===== config.mk =====
export PLATFORM = asap7
export DESIGN_NAME = lpf_multi
export DESIGN_NICKNAME = d
export VERILOG_FILES = /design/src/rtl/lpf_pkg.sv /design/src/rtl/lpf_update_core.sv /design/src/rtl/lpf_multi.sv
export SDC_FILE = /design/constraint.sdc
export NUM_CORES = 1
export LEC_CHECK = 0
export ABC_AREA = 1
export BUFFER_PORTS_ARGS = -buffer_cell BUFx2_ASAP7_75t_R
export CORE_AREA = 2 2 21 21.2
export CORNER = BC
export DETAILED_ROUTE_END_ITERATION = 6
export DIE_AREA = 0 0 23 23.2
export GPL_ROUTABILITY_DRIVEN = 1
export PLACE_DENSITY = 0.75
export SYNTH_ARGS = -nofsm -noshare
export SYNTH_HDL_FRONTEND = slang
export SYNTH_SLANG_ARGS = --single-unit
export TNS_END_PERCENT = 5

===== constraint.sdc =====
# times in ps, capacitances in fF
create_clock -name clk -period 1500 [get_ports clk]
set_input_delay 150 -clock clk [delete_from_list [all_inputs] [get_ports clk]]
set_output_delay 150 -clock clk [all_outputs]
set_load 2 [all_outputs]

===== src/rtl/lpf_pkg.sv =====
// Shared types and helpers for the multi-channel IIR low-pass filter.
package lpf_pkg;

    typedef enum logic [1:0] {
        ST_IDLE = 2'd0,
        ST_PROC = 2'd1,
        ST_DONE = 2'd2
    } lpf_state_e;

    // Limit alpha to 2^frac, which represents a gain of exactly 1.0.
    function automatic logic [31:0] clamp_alpha(input logic [31:0] a, input int frac);
        logic [31:0] one;
        one = 32'd1 << frac;
        if (a > one) begin
            return one;
        end else begin
            return a;
        end
    endfunction

    function automatic logic signed [63:0] sat_signed(input logic signed [63:0] v, input int width);
        logic signed [63:0] hi;
        logic signed [63:0] lo;
        hi = (64'sd1 <<< (width - 1)) - 64'sd1;
        lo = -(64'sd1 <<< (width - 1));
        if (v > hi) begin
            return hi;
        end else if (v < lo) begin
            return lo;
        end else begin
            return v;
        end
    endfunction

endpackage


===== src/rtl/lpf_update_core.sv =====
// Combinational single-channel update: copy when unprimed, else rounded and
// saturated y + alpha*(x - y).
module lpf_update_core
    import lpf_pkg::*;
#(
    parameter int WIDTH = 16,
    parameter int FRAC  = 5
) (
    input  logic signed [WIDTH-1:0] i_x,
    input  logic signed [WIDTH-1:0] i_y,
    input  logic        [FRAC:0]    i_alpha,
    input  logic                    i_primed,
    output logic signed [WIDTH-1:0] o_y_next
);

    localparam int PW = WIDTH + FRAC + 2;

    logic signed [WIDTH:0]  w_diff;
    logic signed [PW-1:0]   w_prod;
    logic signed [PW-1:0]   w_round;
    logic signed [PW-1:0]   w_sum;
    logic signed [63:0]     w_sat;

    // Adding half an LSB before the arithmetic shift rounds halves toward +inf.
    always_comb begin
        w_diff  = {i_x[WIDTH-1], i_x} - {i_y[WIDTH-1], i_y};
        w_prod  = $signed({{(PW-FRAC-1){1'b0}}, i_alpha})
                * $signed({{(PW-WIDTH-1){w_diff[WIDTH]}}, w_diff});
        w_round = (w_prod + PW'(1 << (FRAC - 1))) >>> FRAC;
        w_sum   = {{(PW-WIDTH){i_y[WIDTH-1]}}, i_y} + w_round;
        w_sat   = sat_signed(64'(w_sum), WIDTH);
        if (i_primed) begin
            o_y_next = w_sat[WIDTH-1:0];
        end else begin
            o_y_next = i_x;
        end
    end

endmodule


===== src/rtl/lpf_multi.sv =====
// Multi-channel first-order IIR low-pass filter sharing one update core,
// time-multiplexed over the channels of each accepted frame.
module lpf_multi
    import lpf_pkg::*;
#(
    parameter int WIDTH    = 16,
    parameter int CHANNELS = 3,
    parameter int FRAC     = 5
) (
    input  logic                        clk,
    input  logic                        rst,
    input  logic                        in_valid,
    output logic                        in_ready,
    input  logic [CHANNELS*WIDTH-1:0]   in_data,
    input  logic [FRAC:0]               alpha,
    input  logic                        flush,
    output logic                        out_valid,
    output logic [CHANNELS*WIDTH-1:0]   out_data
);

    localparam int CW = (CHANNELS > 1) ? $clog2(CHANNELS) : 1;

    lpf_state_e                 r_state;
    logic [CW-1:0]              r_ch;
    logic signed [WIDTH-1:0]    r_x [CHANNELS];
    logic signed [WIDTH-1:0]    r_y [CHANNELS];
    logic [FRAC:0]              r_alpha;
    logic                       r_frame_primed;
    logic                       r_primed;
    logic                       r_flush_seen;
    logic                       r_out_valid;
    logic [CHANNELS*WIDTH-1:0]  r_out;

    logic                       w_accept;
    logic                       w_last;
    logic [31:0]                w_alpha_clamped;
    logic signed [WIDTH-1:0]    w_y_next;
    logic [CHANNELS*WIDTH-1:0]  w_frame;

    assign in_ready        = !rst && (r_state != ST_PROC);
    assign w_accept        = in_valid && in_ready;
    assign w_last          = (r_ch == CW'(CHANNELS - 1));
    assign w_alpha_clamped = clamp_alpha(32'(alpha), FRAC);
    assign out_valid       = r_out_valid;
    assign out_data        = r_out;

    lpf_update_core #(
        .WIDTH (WIDTH),
        .FRAC  (FRAC)
    ) u_core (
        .i_x      (r_x[r_ch]),
        .i_y      (r_y[r_ch]),
        .i_alpha  (r_alpha),
        .i_primed (r_frame_primed),
        .o_y_next (w_y_next)
    );

    // The last channel's fresh result bypasses the state array into the output frame.
    always_comb begin
        w_frame = '0;
        for (int i = 0; i < CHANNELS; i++) begin
            if (CW'(i) == r_ch) begin
                w_frame[i*WIDTH +: WIDTH] = w_y_next;
            end else begin
                w_frame[i*WIDTH +: WIDTH] = r_y[i];
            end
        end
    end

    // A flush seen anywhere during a frame keeps primed clear at that frame's DONE.
    always_ff @(posedge clk) begin
        if (rst) begin
            r_state        <= ST_IDLE;
            r_ch           <= '0;
            r_alpha        <= '0;
            r_frame_primed <= 1'b0;
            r_primed       <= 1'b0;
            r_flush_seen   <= 1'b0;
            r_out_valid    <= 1'b0;
            r_out          <= '0;
            for (int i = 0; i < CHANNELS; i++) begin
                r_x[i] <= '0;
                r_y[i] <= '0;
            end
        end else begin
            r_out_valid <= 1'b0;
            if (flush) begin
                r_primed     <= 1'b0;
                r_flush_seen <= 1'b1;
            end
            case (r_state)
                ST_IDLE, ST_DONE: begin
                    if (w_accept) begin
                        for (int i = 0; i < CHANNELS; i++) begin
                            r_x[i] <= in_data[i*WIDTH +: WIDTH];
                        end
                        r_alpha        <= w_alpha_clamped[FRAC:0];
                        r_frame_primed <= r_primed && !flush;
                        r_flush_seen   <= 1'b0;
                        r_ch           <= '0;
                        r_state        <= ST_PROC;
                    end else begin
                        r_state <= ST_IDLE;
                    end
                end
                ST_PROC: begin
                    r_y[r_ch] <= w_y_next;
                    if (w_last) begin
                        r_out       <= w_frame;
                        r_out_valid <= 1'b1;
                        r_primed    <= !(flush || r_flush_seen);
                        r_ch        <= '0;
                        r_state     <= ST_DONE;
                    end else begin
                        r_ch <= r_ch + 1'b1;
                    end
                end
                default: begin
                    r_state <= ST_IDLE;
                end
            endcase
        end
    end

endmodule


==> impl_metrics.toml, run 1 <==
[status]
outcome = "complete, no violations"

[yosys]
netlist_area_um2 = 196
synth_simple_gate_area_share_pct = 22.6
netlist_top_cells_area = "DFFHQNx1, NOR2x1, NAND2x1, OAI21x1, INVx1"
synth_comb_area_leader = "compound AO/OA/AOI/OAI gates"
synth_top_cell_area_share_pct = 26.2
ys_ff_latch = 176
avgSynthCellArea_um2 = 0.117
ys.flop_type = "DFFHQNx1"
synth.largest_area_cell = "DFFHQNx1"
synth-compound-area-share_pct = 24.0
synth_most_common_cell = "INVx1"
yosysWarnings = 2
synth-seq-area-share_pct = 26.2
synthArstFlopShare_pct = 0
yosys.area_share.adder_pct = 7.48
syn_nets = 1804
yosys-top-cells-count = "INVx1, NOR2x1, NAND2x1, DFFHQNx1, OAI21x1"
synth_xor_area_share_pct = 8.75
synth_cell_types = 36
synthCells = 1678

[min_path]
hp-class = "flip-flop to flip-flop"

[worst_setup_path]
crit_path_end_kind = "flip-flop"
worstPathArrival_ps = 1291
reg2regPathDepth = 46
cp-start-kind = "flip-flop"
path_depth = 46
reg2reg_to = "r_y[0][11]$_SDFFCE_PN0P_"
crit_fanout = 51
cp_common_cell = "NAND2x1"
worst-path-buf-inv = 6
slowest_delay_ps = 121
crit_type = "flip-flop to flip-flop"
critPathSlowestCell = "DFFHQNx2"
cp_top_family = "compound AO/OA/AOI/OAI gates"
critical_path_required_ps = 1550
rrSetupSlack_ps = 259
critPathCapture = "r_y[0][11]$_SDFFCE_PN0P_"

[grt]
overflow = 0
grt_usage_pct = 9.44
grt_pass1_vias = 12600
grt_pass1_wl_um = 6550
grt_start_max_net_pins = 66

[cts]
htreeDepth = 4
clk_pin_slew_worst_paths_ps = 15
ctsRootBufferMaster = "BUFx4"
cts_buffers = 17
cts_buffer_depth = 2
cts_resized = 0
cts_sinks = 176
postCtsSetupBuffers = 0
insertion_delay_ps = 66
cts_tree = "built"
ctsHoldBuffers = 0

[final_layout]
finalNonFillerCells = 1890
drive_gt1_share_pct = 21.0
stdcell_area_um2 = 210
areaGrowthSynthToFinish_pct = 6.87
antenna_cells = 0
nets = 1863

[power]
p_leak_nw = 139
vdd_ir_drop_max_mv = 1.36
power_density_nw_per_um2 = 3820

[placed_design]
io_buffer_count = 107
dpl.hpwl_um = 3320
pre_cts_ws_ps = 261
dp.cells = 1858
dpl-instance-area_um2 = 202
place_congestion = 0.588

[drt]
vias_per_cell = 7.11
drcViolationCount = 0
routed_wl_um = 4130
wl_per_cell_um = 2.19
firstDrtPassIters = 4
via_count = 13400
drtIter0Drc = 255
antenna_left = 0

[die]
initial_core_util_pct = 54.9
fp.coreArea_um2 = 357
die_w_um = 23
die_area_um2 = 534
die_y_um = 23.2
ios = 108
rows = 70

[sta]
rsz0062_at_grt = "false"
tightest_slew_ps = 223
report.final.slew_viol_count = 0
finalSetupViolations = 0
fin_crit_sh_pct = 82.7
worst_slack_ps = 259
max_freq_ghz = 0.806
max_slew_margin_pct = 30.4
skew_ps = 6.01
hold_violations = 0
finalSetupTns_ps = 0
min_period_ps = 1241

[flow_run]
maxCapViolCount = 0
==> logic make-up after synthesis <==
kind of cell,after synthesis
xor+xnor,107
fa+ha+maj,74
buf+inv,411
compound gates,413
flops,176
simple gates,497
==> report_power, final <==
group / switching [W] / leakage [nW] / internal [W]
registers: 0.00000840 / 28.9 / 0.000190
logic: 0.000255 / 104 / 0.000168
clock network: 0.0000840 / 5.84 / 0.0000946
total: 0.000348 / 139 / 0.000453
==> through the flow <==
stage / total power [W] / util (%) / hold slack, ps
final: 0.000801 / 58.7 / 43.4
after CTS: 0.000802 / 58.7 / 42.9
after global routing: 0.000825 / 58.7 / 44.0
after global placement: 0.000625 / 56.5 / 41.2
after detailed placement: 0.000627 / 56.5 / 42.5
after floorplan: 0.000590 / - / 40.3
==> sequential cells by signal (all words and copies together), names as in the netlist, named ones only <==
signal and cells:
out_data 48, r_y 64, r_frame_primed 1, r_x 48
r_alpha 6, out_valid 1, r_ch 2, r_primed 1
r_state 2, r_flush_seen 1
==> how the worst min path moves through the flow <==
stage                                  startpoint                  end  slack, ps  depth (start not counted)
after global placement    r_flush_seen$_SDFF_PP0_  r_primed$_SDFF_PP0_         41                          1
after global routing      r_flush_seen$_SDFF_PP0_  r_primed$_SDFF_PP0_         44                          1
after CTS                 r_flush_seen$_SDFF_PP0_  r_primed$_SDFF_PP0_         43                          1
after floorplan           r_flush_seen$_SDFF_PP0_  r_primed$_SDFF_PP0_         40                          1
final                     r_flush_seen$_SDFF_PP0_  r_primed$_SDFF_PP0_         43                          1
after detailed placement  r_flush_seen$_SDFF_PP0_  r_primed$_SDFF_PP0_         42                          1
==> area by class of cell <==
type,instances,area (um2)
clock buffers,20,4.48
clock inverters,12,3.27
fillers,1859,148
inverters,340,15.1
multi-input cells,1091,123
flip-flops and latches,176,51.3
well taps,140,4.08
repair buffers,111,8.15
==> cell usage in the layout (no fill, tap or decap), types with 3 or more instances in the layout <==
master and count:
INVx1 335, NOR2x1 195, NAND2x1 183, DFFHQNx1 175, OAI21x1 136, BUFx2 107
XOR2x2 84, AO21x1 74, FAx1 68, AOI21x1 66, AND2x2 61, AO22x1 55
AO32x1 39, AND3x1 26, XNOR2x2 23, OA21x2 22, BUFx10 16, OR2x2 14
OAI22x1 12, MAJx2 6, INVx6 4, NOR3x1 4, AOI22x1 4, BUFx3 4
NAND2x2 3, INVx2 3, NAND3x1 3, OR4x1 3, CKINVDCx5p33 3
==> per-layer routing <==
layer	vias up	part of all wire [%]	global-route usage, %	routed length [um]
M7	-	0	0	0
M6	0	0	0	0
M5	0	2.4	1.81	101
M4	97	10	2.90	420
M3	698	51	20.0	2100
M2	7408	37	20.9	1520
M1	5232	-	-	-
No activity file was read; power rests on OpenSTA's default activity.
==> run 2, diff against run 1 <==
--- a/config.mk
+++ b/config.mk
@@ -12,7 +12,7 @@
 export DETAILED_ROUTE_END_ITERATION = 6
 export DIE_AREA = 0 0 23 23.2
 export GPL_ROUTABILITY_DRIVEN = 1
-export PLACE_DENSITY = 0.75
+export PLACE_DENSITY = 0.78
 export SYNTH_ARGS = -nofsm -noshare
 export SYNTH_HDL_FRONTEND = slang
 export SYNTH_SLANG_ARGS = --single-unit
==> constraint.sdc (replaced) <==
# times in ps, capacitances in fF
create_clock -name clk -period 1070 [get_ports clk]
set_input_delay 107 -clock clk [delete_from_list [all_inputs] [get_ports clk]]
set_output_delay 107 -clock clk [all_outputs]
set_load 2 [all_outputs]
==> impl_metrics.toml, run 2 (synthesis gave the netlist of run 1 again) <==
[status]
outcome = "complete, no violations"

[final_layout]
drive_gt1_share_pct = 21.4
finalNonFillerCells = 1898
nets = 1871
areaGrowthSynthToFinish_pct = 6.94
largest_reg_flops = 64
nFillCells = 1854
seq_area_um2 = 51.3
top_register = "r_y"
multi_input_area_um2 = 123
mostFrequentLayoutCells = "INVx1, NOR2x1, NAND2x1"
antenna_cells = 0
final_common_cell = "INVx1"

[die]
die_w_um = 23
ios = 108
die_area_um2 = 534
initial_core_util_pct = 54.9
die_y_um = 23.2
fp.coreArea_um2 = 357
rows = 70

[grt]
grt_start_max_net_pins = 66
grt_util_m4_pct = 2.70
grtUsagem2_pct = 20.4
grt_pass1_vias = 12600
m3_usage_pct = 20.9
grt_usage_pct = 9.48
grt_pass1_wl_um = 6570
overflow = 0
grt-busiest-layer = "M3"

[power]
p_leak_nw = 139
vdd_ir_drop_max_mv = 1.78
swShare_pct = 44.0
power_density_nw_per_um2 = 5360
p_seq_share_pct = 24.4
p_int_w = 0.000629
p_sw_w = 0.000495
comb_power_share_pct = 54.2
pwr-share-clk_pct = 21.4

[sta]
finalSetupViolations = 0
skew_ps = 4.71
max_freq_ghz = 0.981
finalSetupTns_ps = 0
hold_violations = 0
fin_crit_sh_pct = 95.3
min_period_ps = 1020
hold_ws_ps = 42.8
max_slew_margin_pct = 20.0
rsz0062_at_grt = "false"
report.final.slew_viol_count = 0
tightest_slew_ps = 256

[worst_setup_path]
slowest_delay_ps = 52
critical_path_required_ps = 1121
cp-start-kind = "flip-flop"
crit_path_end_kind = "flip-flop"
rrSetupSlack_ps = 50
worstPathArrival_ps = 1070
crit_type = "flip-flop to flip-flop"
crit_fanout = 37
critPathSlowestCell = "DFFHQNx2"

[cts]
insertion_delay_ps = 65
cts_sinks = 176
cts_tree = "built"
htreeDepth = 4
clk_pin_slew_worst_paths_ps = 14
ctsRootBufferMaster = "BUFx4"
cts_buffer_depth = 2
cts_buffers = 17
ctsHoldBuffers = 0

[placed_design]
io_buffer_count = 107
dpl.hpwl_um = 3350
place_congestion = 0.607
dp.cells = 1861

[drt]
via_count = 13600
routed_wl_um = 4200
drtIter0Drc = 235
firstDrtPassIters = 3
wl_per_cell_um = 2.21
drcViolationCount = 0
antenna_left = 0
vias_per_cell = 7.18

[flow_run]
maxCapViolCount = 0

[min_path]
hp-class = "flip-flop to flip-flop"
## run 2: cell count changes in the layout (fill, tap and decap cells not counted), sizes merged
cell     delta
BUF         +7
INV         +3
CKINVDC     -2
## run 2: through the flow
step                      total power (W)  utilization (%)  setup slack, ps  cell area (um2)
after floorplan                  0.000827                -              110              196
after global placement           0.000878             56.6             21.2              202
after detailed placement         0.000880             56.6             4.44              202
after CTS                         0.00112             58.6            0.946              209
after global routing              0.00116             58.7             12.3              210
final                             0.00112             58.7             50.5              210
## run 2: final timing paths
check	startpoint	to	cells after the start
worst max register to register	flip-flop	r_y[0][9]$_SDFFCE_PN0P_	47
worst max-delay path	flip-flop	r_y[0][9]$_SDFFCE_PN0P_	47
worst min-delay path	r_flush_seen$_SDFF_PP0_	r_primed$_SDFF_PP0_	1
worst min register to register	r_flush_seen$_SDFF_PP0_	r_primed$_SDFF_PP0_	1
## run 2: routing by layer
layer	routed length, um	share of wire (%)
M2	1470	35
M3	2190	52
M4	454	11
M5	84	2.0
M6	0	0
M7	0	0
## run 2: worst max-delay path: cells and delay by family, from the launching register on
kind                       cells  cell delay [ps]
and+or+nand+nor               20              315
AOI/OAI and AO/OA             11              206
adders and majority gates      5              183
buffers and inverters          8              138
xor gates and xnor gates       3               91
DFF                            1               52
## run 2: timing repair
action | in CTS | in global routing
pin swaps | 1 | 4
setup buffers | 0 | 5
cloned | 0 | 0
setup endpoints to repair | 19 | 80
gates resized for setup | 0 | 1
## run 2: power by group through the flow
stage	combinational, W	sequential [W]	clock [W]
final	0.000610	0.000274	0.000241
after detailed placement	0.000598	0.000282	0
after global placement	0.000595	0.000282	0
after floorplan	0.000546	0.000280	0
after CTS	0.000601	0.000274	0.000241
after global routing	0.000633	0.000274	0.000249
## run 2: final cells by class
type                       count  share of cell area [%]
clock buffer                  19                    1.92
clock inverter                13                    1.42
inverter                     340                    7.18
multi-input combinational   1091                    58.8
sequential                   176                    24.5
tap                          140                    1.95
timing repair buffer         119                    4.27
==> run 3, diff against run 2 <==
--- a/config.mk
+++ b/config.mk
@@ -7,12 +7,13 @@
 export LEC_CHECK = 0
 export ABC_AREA = 1
 export BUFFER_PORTS_ARGS = -buffer_cell BUFx2_ASAP7_75t_R
-export CORE_AREA = 2 2 21 21.2
+export CORE_AREA = 2 2 22 22.2
 export CORNER = BC
+export CTS_BUF_LIST = BUFx4_ASAP7_75t_R
 export DETAILED_ROUTE_END_ITERATION = 6
-export DIE_AREA = 0 0 23 23.2
+export DIE_AREA = 0 0 24 24.2
 export GPL_ROUTABILITY_DRIVEN = 1
-export PLACE_DENSITY = 0.78
+export PLACE_DENSITY = 0.72
 export SYNTH_ARGS = -nofsm -noshare
 export SYNTH_HDL_FRONTEND = slang
 export SYNTH_SLANG_ARGS = --single-unit
==> impl_metrics.toml, run 3 (synthesis gave the netlist of run 1 again) <==
[sta]
worst_slack_ps = 36.1
skew_ps = 10.9
hold_violations = 0
fin_crit_sh_pct = 96.6
tightest_slew_ps = 246
report.final.slew_viol_count = 0
max_freq_ghz = 0.967
max_slew_margin_pct = 23.2
finalSetupViolations = 0
min_period_ps = 1034

[power]
p_leak_nw = 137
p_total_w = 0.00106
vdd_ir_drop_max_mv = 1.66
power_density_nw_per_um2 = 5040

[drt]
wl_per_cell_um = 2.19
firstDrtPassIters = 4
routed_wl_um = 4180
via_count = 13600
vias_per_cell = 7.13
drtIter0Drc = 158
antenna_left = 0
drcViolationCount = 0

[worst_setup_path]
reg2regPathDepth = 46
cp-start-kind = "flip-flop"
rrSetupSlack_ps = 36
crit_path_end_kind = "flip-flop"
crit_type = "flip-flop to flip-flop"
critical_path_required_ps = 1116
slowest_delay_ps = 64
reg2reg_to = "r_y[3][8]$_DFFE_PP_"
critPathSlowestCell = "FAx1"
crit_fanout = 35
worstPathArrival_ps = 1080

[placed_design]
dpl.hpwl_um = 3390
place_congestion = 0.596
dp.cells = 1873
pre_cts_ws_ps = 14.0
dpl-instance-area_um2 = 203
io_buffer_count = 107

[die]
die_y_um = 24.2
die_w_um = 24
rows = 74
initial_core_util_pct = 49.3
fp.coreArea_um2 = 398
die_area_um2 = 581
ios = 108

[final_layout]
final_common_cell = "INVx1"
finalNonFillerCells = 1910
drive_gt1_share_pct = 21.6
nFillCells = 2031
nets = 1875
stdcell_area_um2 = 209
mostFrequentLayoutCells = "INVx1, NOR2x1, NAND2x1"
largest_reg_flops = 64
top_register = "r_y"
antenna_cells = 0
fin_util_pct = 52.6
areaGrowthSynthToFinish_pct = 6.65

[cts]
htreeDepth = 4
insertion_delay_ps = 66
cts_sinks = 176
cts_buffer_depth = 2
cts_tree = "built"
ctsRootBufferMaster = "BUFx4"
clk_pin_slew_worst_paths_ps = 25
cts_buffers = 17

[grt]
grt_pass1_vias = 12600
grt_usage_pct = 8.62
grt_start_max_net_pins = 66
grt_pass1_wl_um = 6520
overflow = 0

[min_path]
min_to = "r_primed$_SDFF_PP0_"
hp-class = "flip-flop to flip-flop"
min_path_cells = 1
min-delay-start = "r_flush_seen$_SDFF_PP0_"

[flow_run]
maxCapViolCount = 0

[status]
outcome = "complete, no violations"
## run 3: changes by cell type in the layout (fill, tap and decap cells not counted), moves of 2 or more
cell / delta
BUFx4: +16
BUFx10: -16
CKINVDCx6p67: +3
INVx6: -2
INVx4: +2
BUFx3: +4
## run 3: worst max-delay path by stage
stage	startpoint	end	slack [ps]	depth (start not counted)
3_5_place_dp	flip-flop	r_y[1][2]$_SDFFCE_PN0P_	14	45
2_1_floorplan	flip-flop	r_y[3][12]$_DFFE_PP_	110	48
5_1_grt	flip-flop	r_y[3][8]$_DFFE_PP_	-1	46
4_1_cts	flip-flop	r_y[3][8]$_DFFE_PP_	3	45
3_3_place_gp	flip-flop	r_y[1][3]$_SDFFCE_PN0P_	26	45
6_report	flip-flop	r_y[3][8]$_DFFE_PP_	36	46
## run 3: cell type report
type,count,area [um2],share of cell area (%)
tap,148,4.32,2.06
sequential,176,51.3,24.5
multi-input combinational,1091,123,59.0
clock inverter,15,4.13,1.97
clock buffer,17,1.74,0.829
inverter,340,15.1,7.20
timing repair buffer,123,9.32,4.45
## run 3: worst max-delay path: cells and delay by family (launching register included)
kind / cells / cell delay, ps
buffers and inverters: 8 / 159
xor gates and xnor gates: 3 / 92
and+or+nand+nor: 19 / 294
adders and majority gates: 5 / 212
DFF: 1 / 54
AOI/OAI and AO/OA: 11 / 182
## run 3: power breakdown
| group | switching (W) | internal [W] | leakage [nW] |
|---|---|---|---|
| Clock | 0.000118 | 0.0000566 | 3.17 |
| Sequential | 0.00000788 | 0.000265 | 28.9 |
| Combinational | 0.000367 | 0.000241 | 105 |
| Total | 0.000492 | 0.000563 | 137 |
## run 3: repair_timing
item                       CTS  global route
hold buffers                 0             0
setup buffers                0             5
setup endpoints to repair    0            80
resized for setup            0             1
## run 3: per-stage QoR
stage | hold WS (ps) | setup TNS, ps
6_report | 43.0 | 0
5_1_grt | 44.2 | -5.24
4_1_cts | 42.9 | 0
3_5_place_dp | 42.1 | 0
3_3_place_gp | 41.0 | 0
2_1_floorplan | 40.3 | 0
## run 3: metal layers
layer | share of wire, % | wire (um) | global-route usage [%]
M2 | 37 | 1550 | 18.8
M4 | 10 | 419 | 2.75
M3 | 50 | 2090 | 18.0
M7 | 0 | 0 | 0
M5 | 3.1 | 130 | 2.08
M6 | 0 | 0 | 0
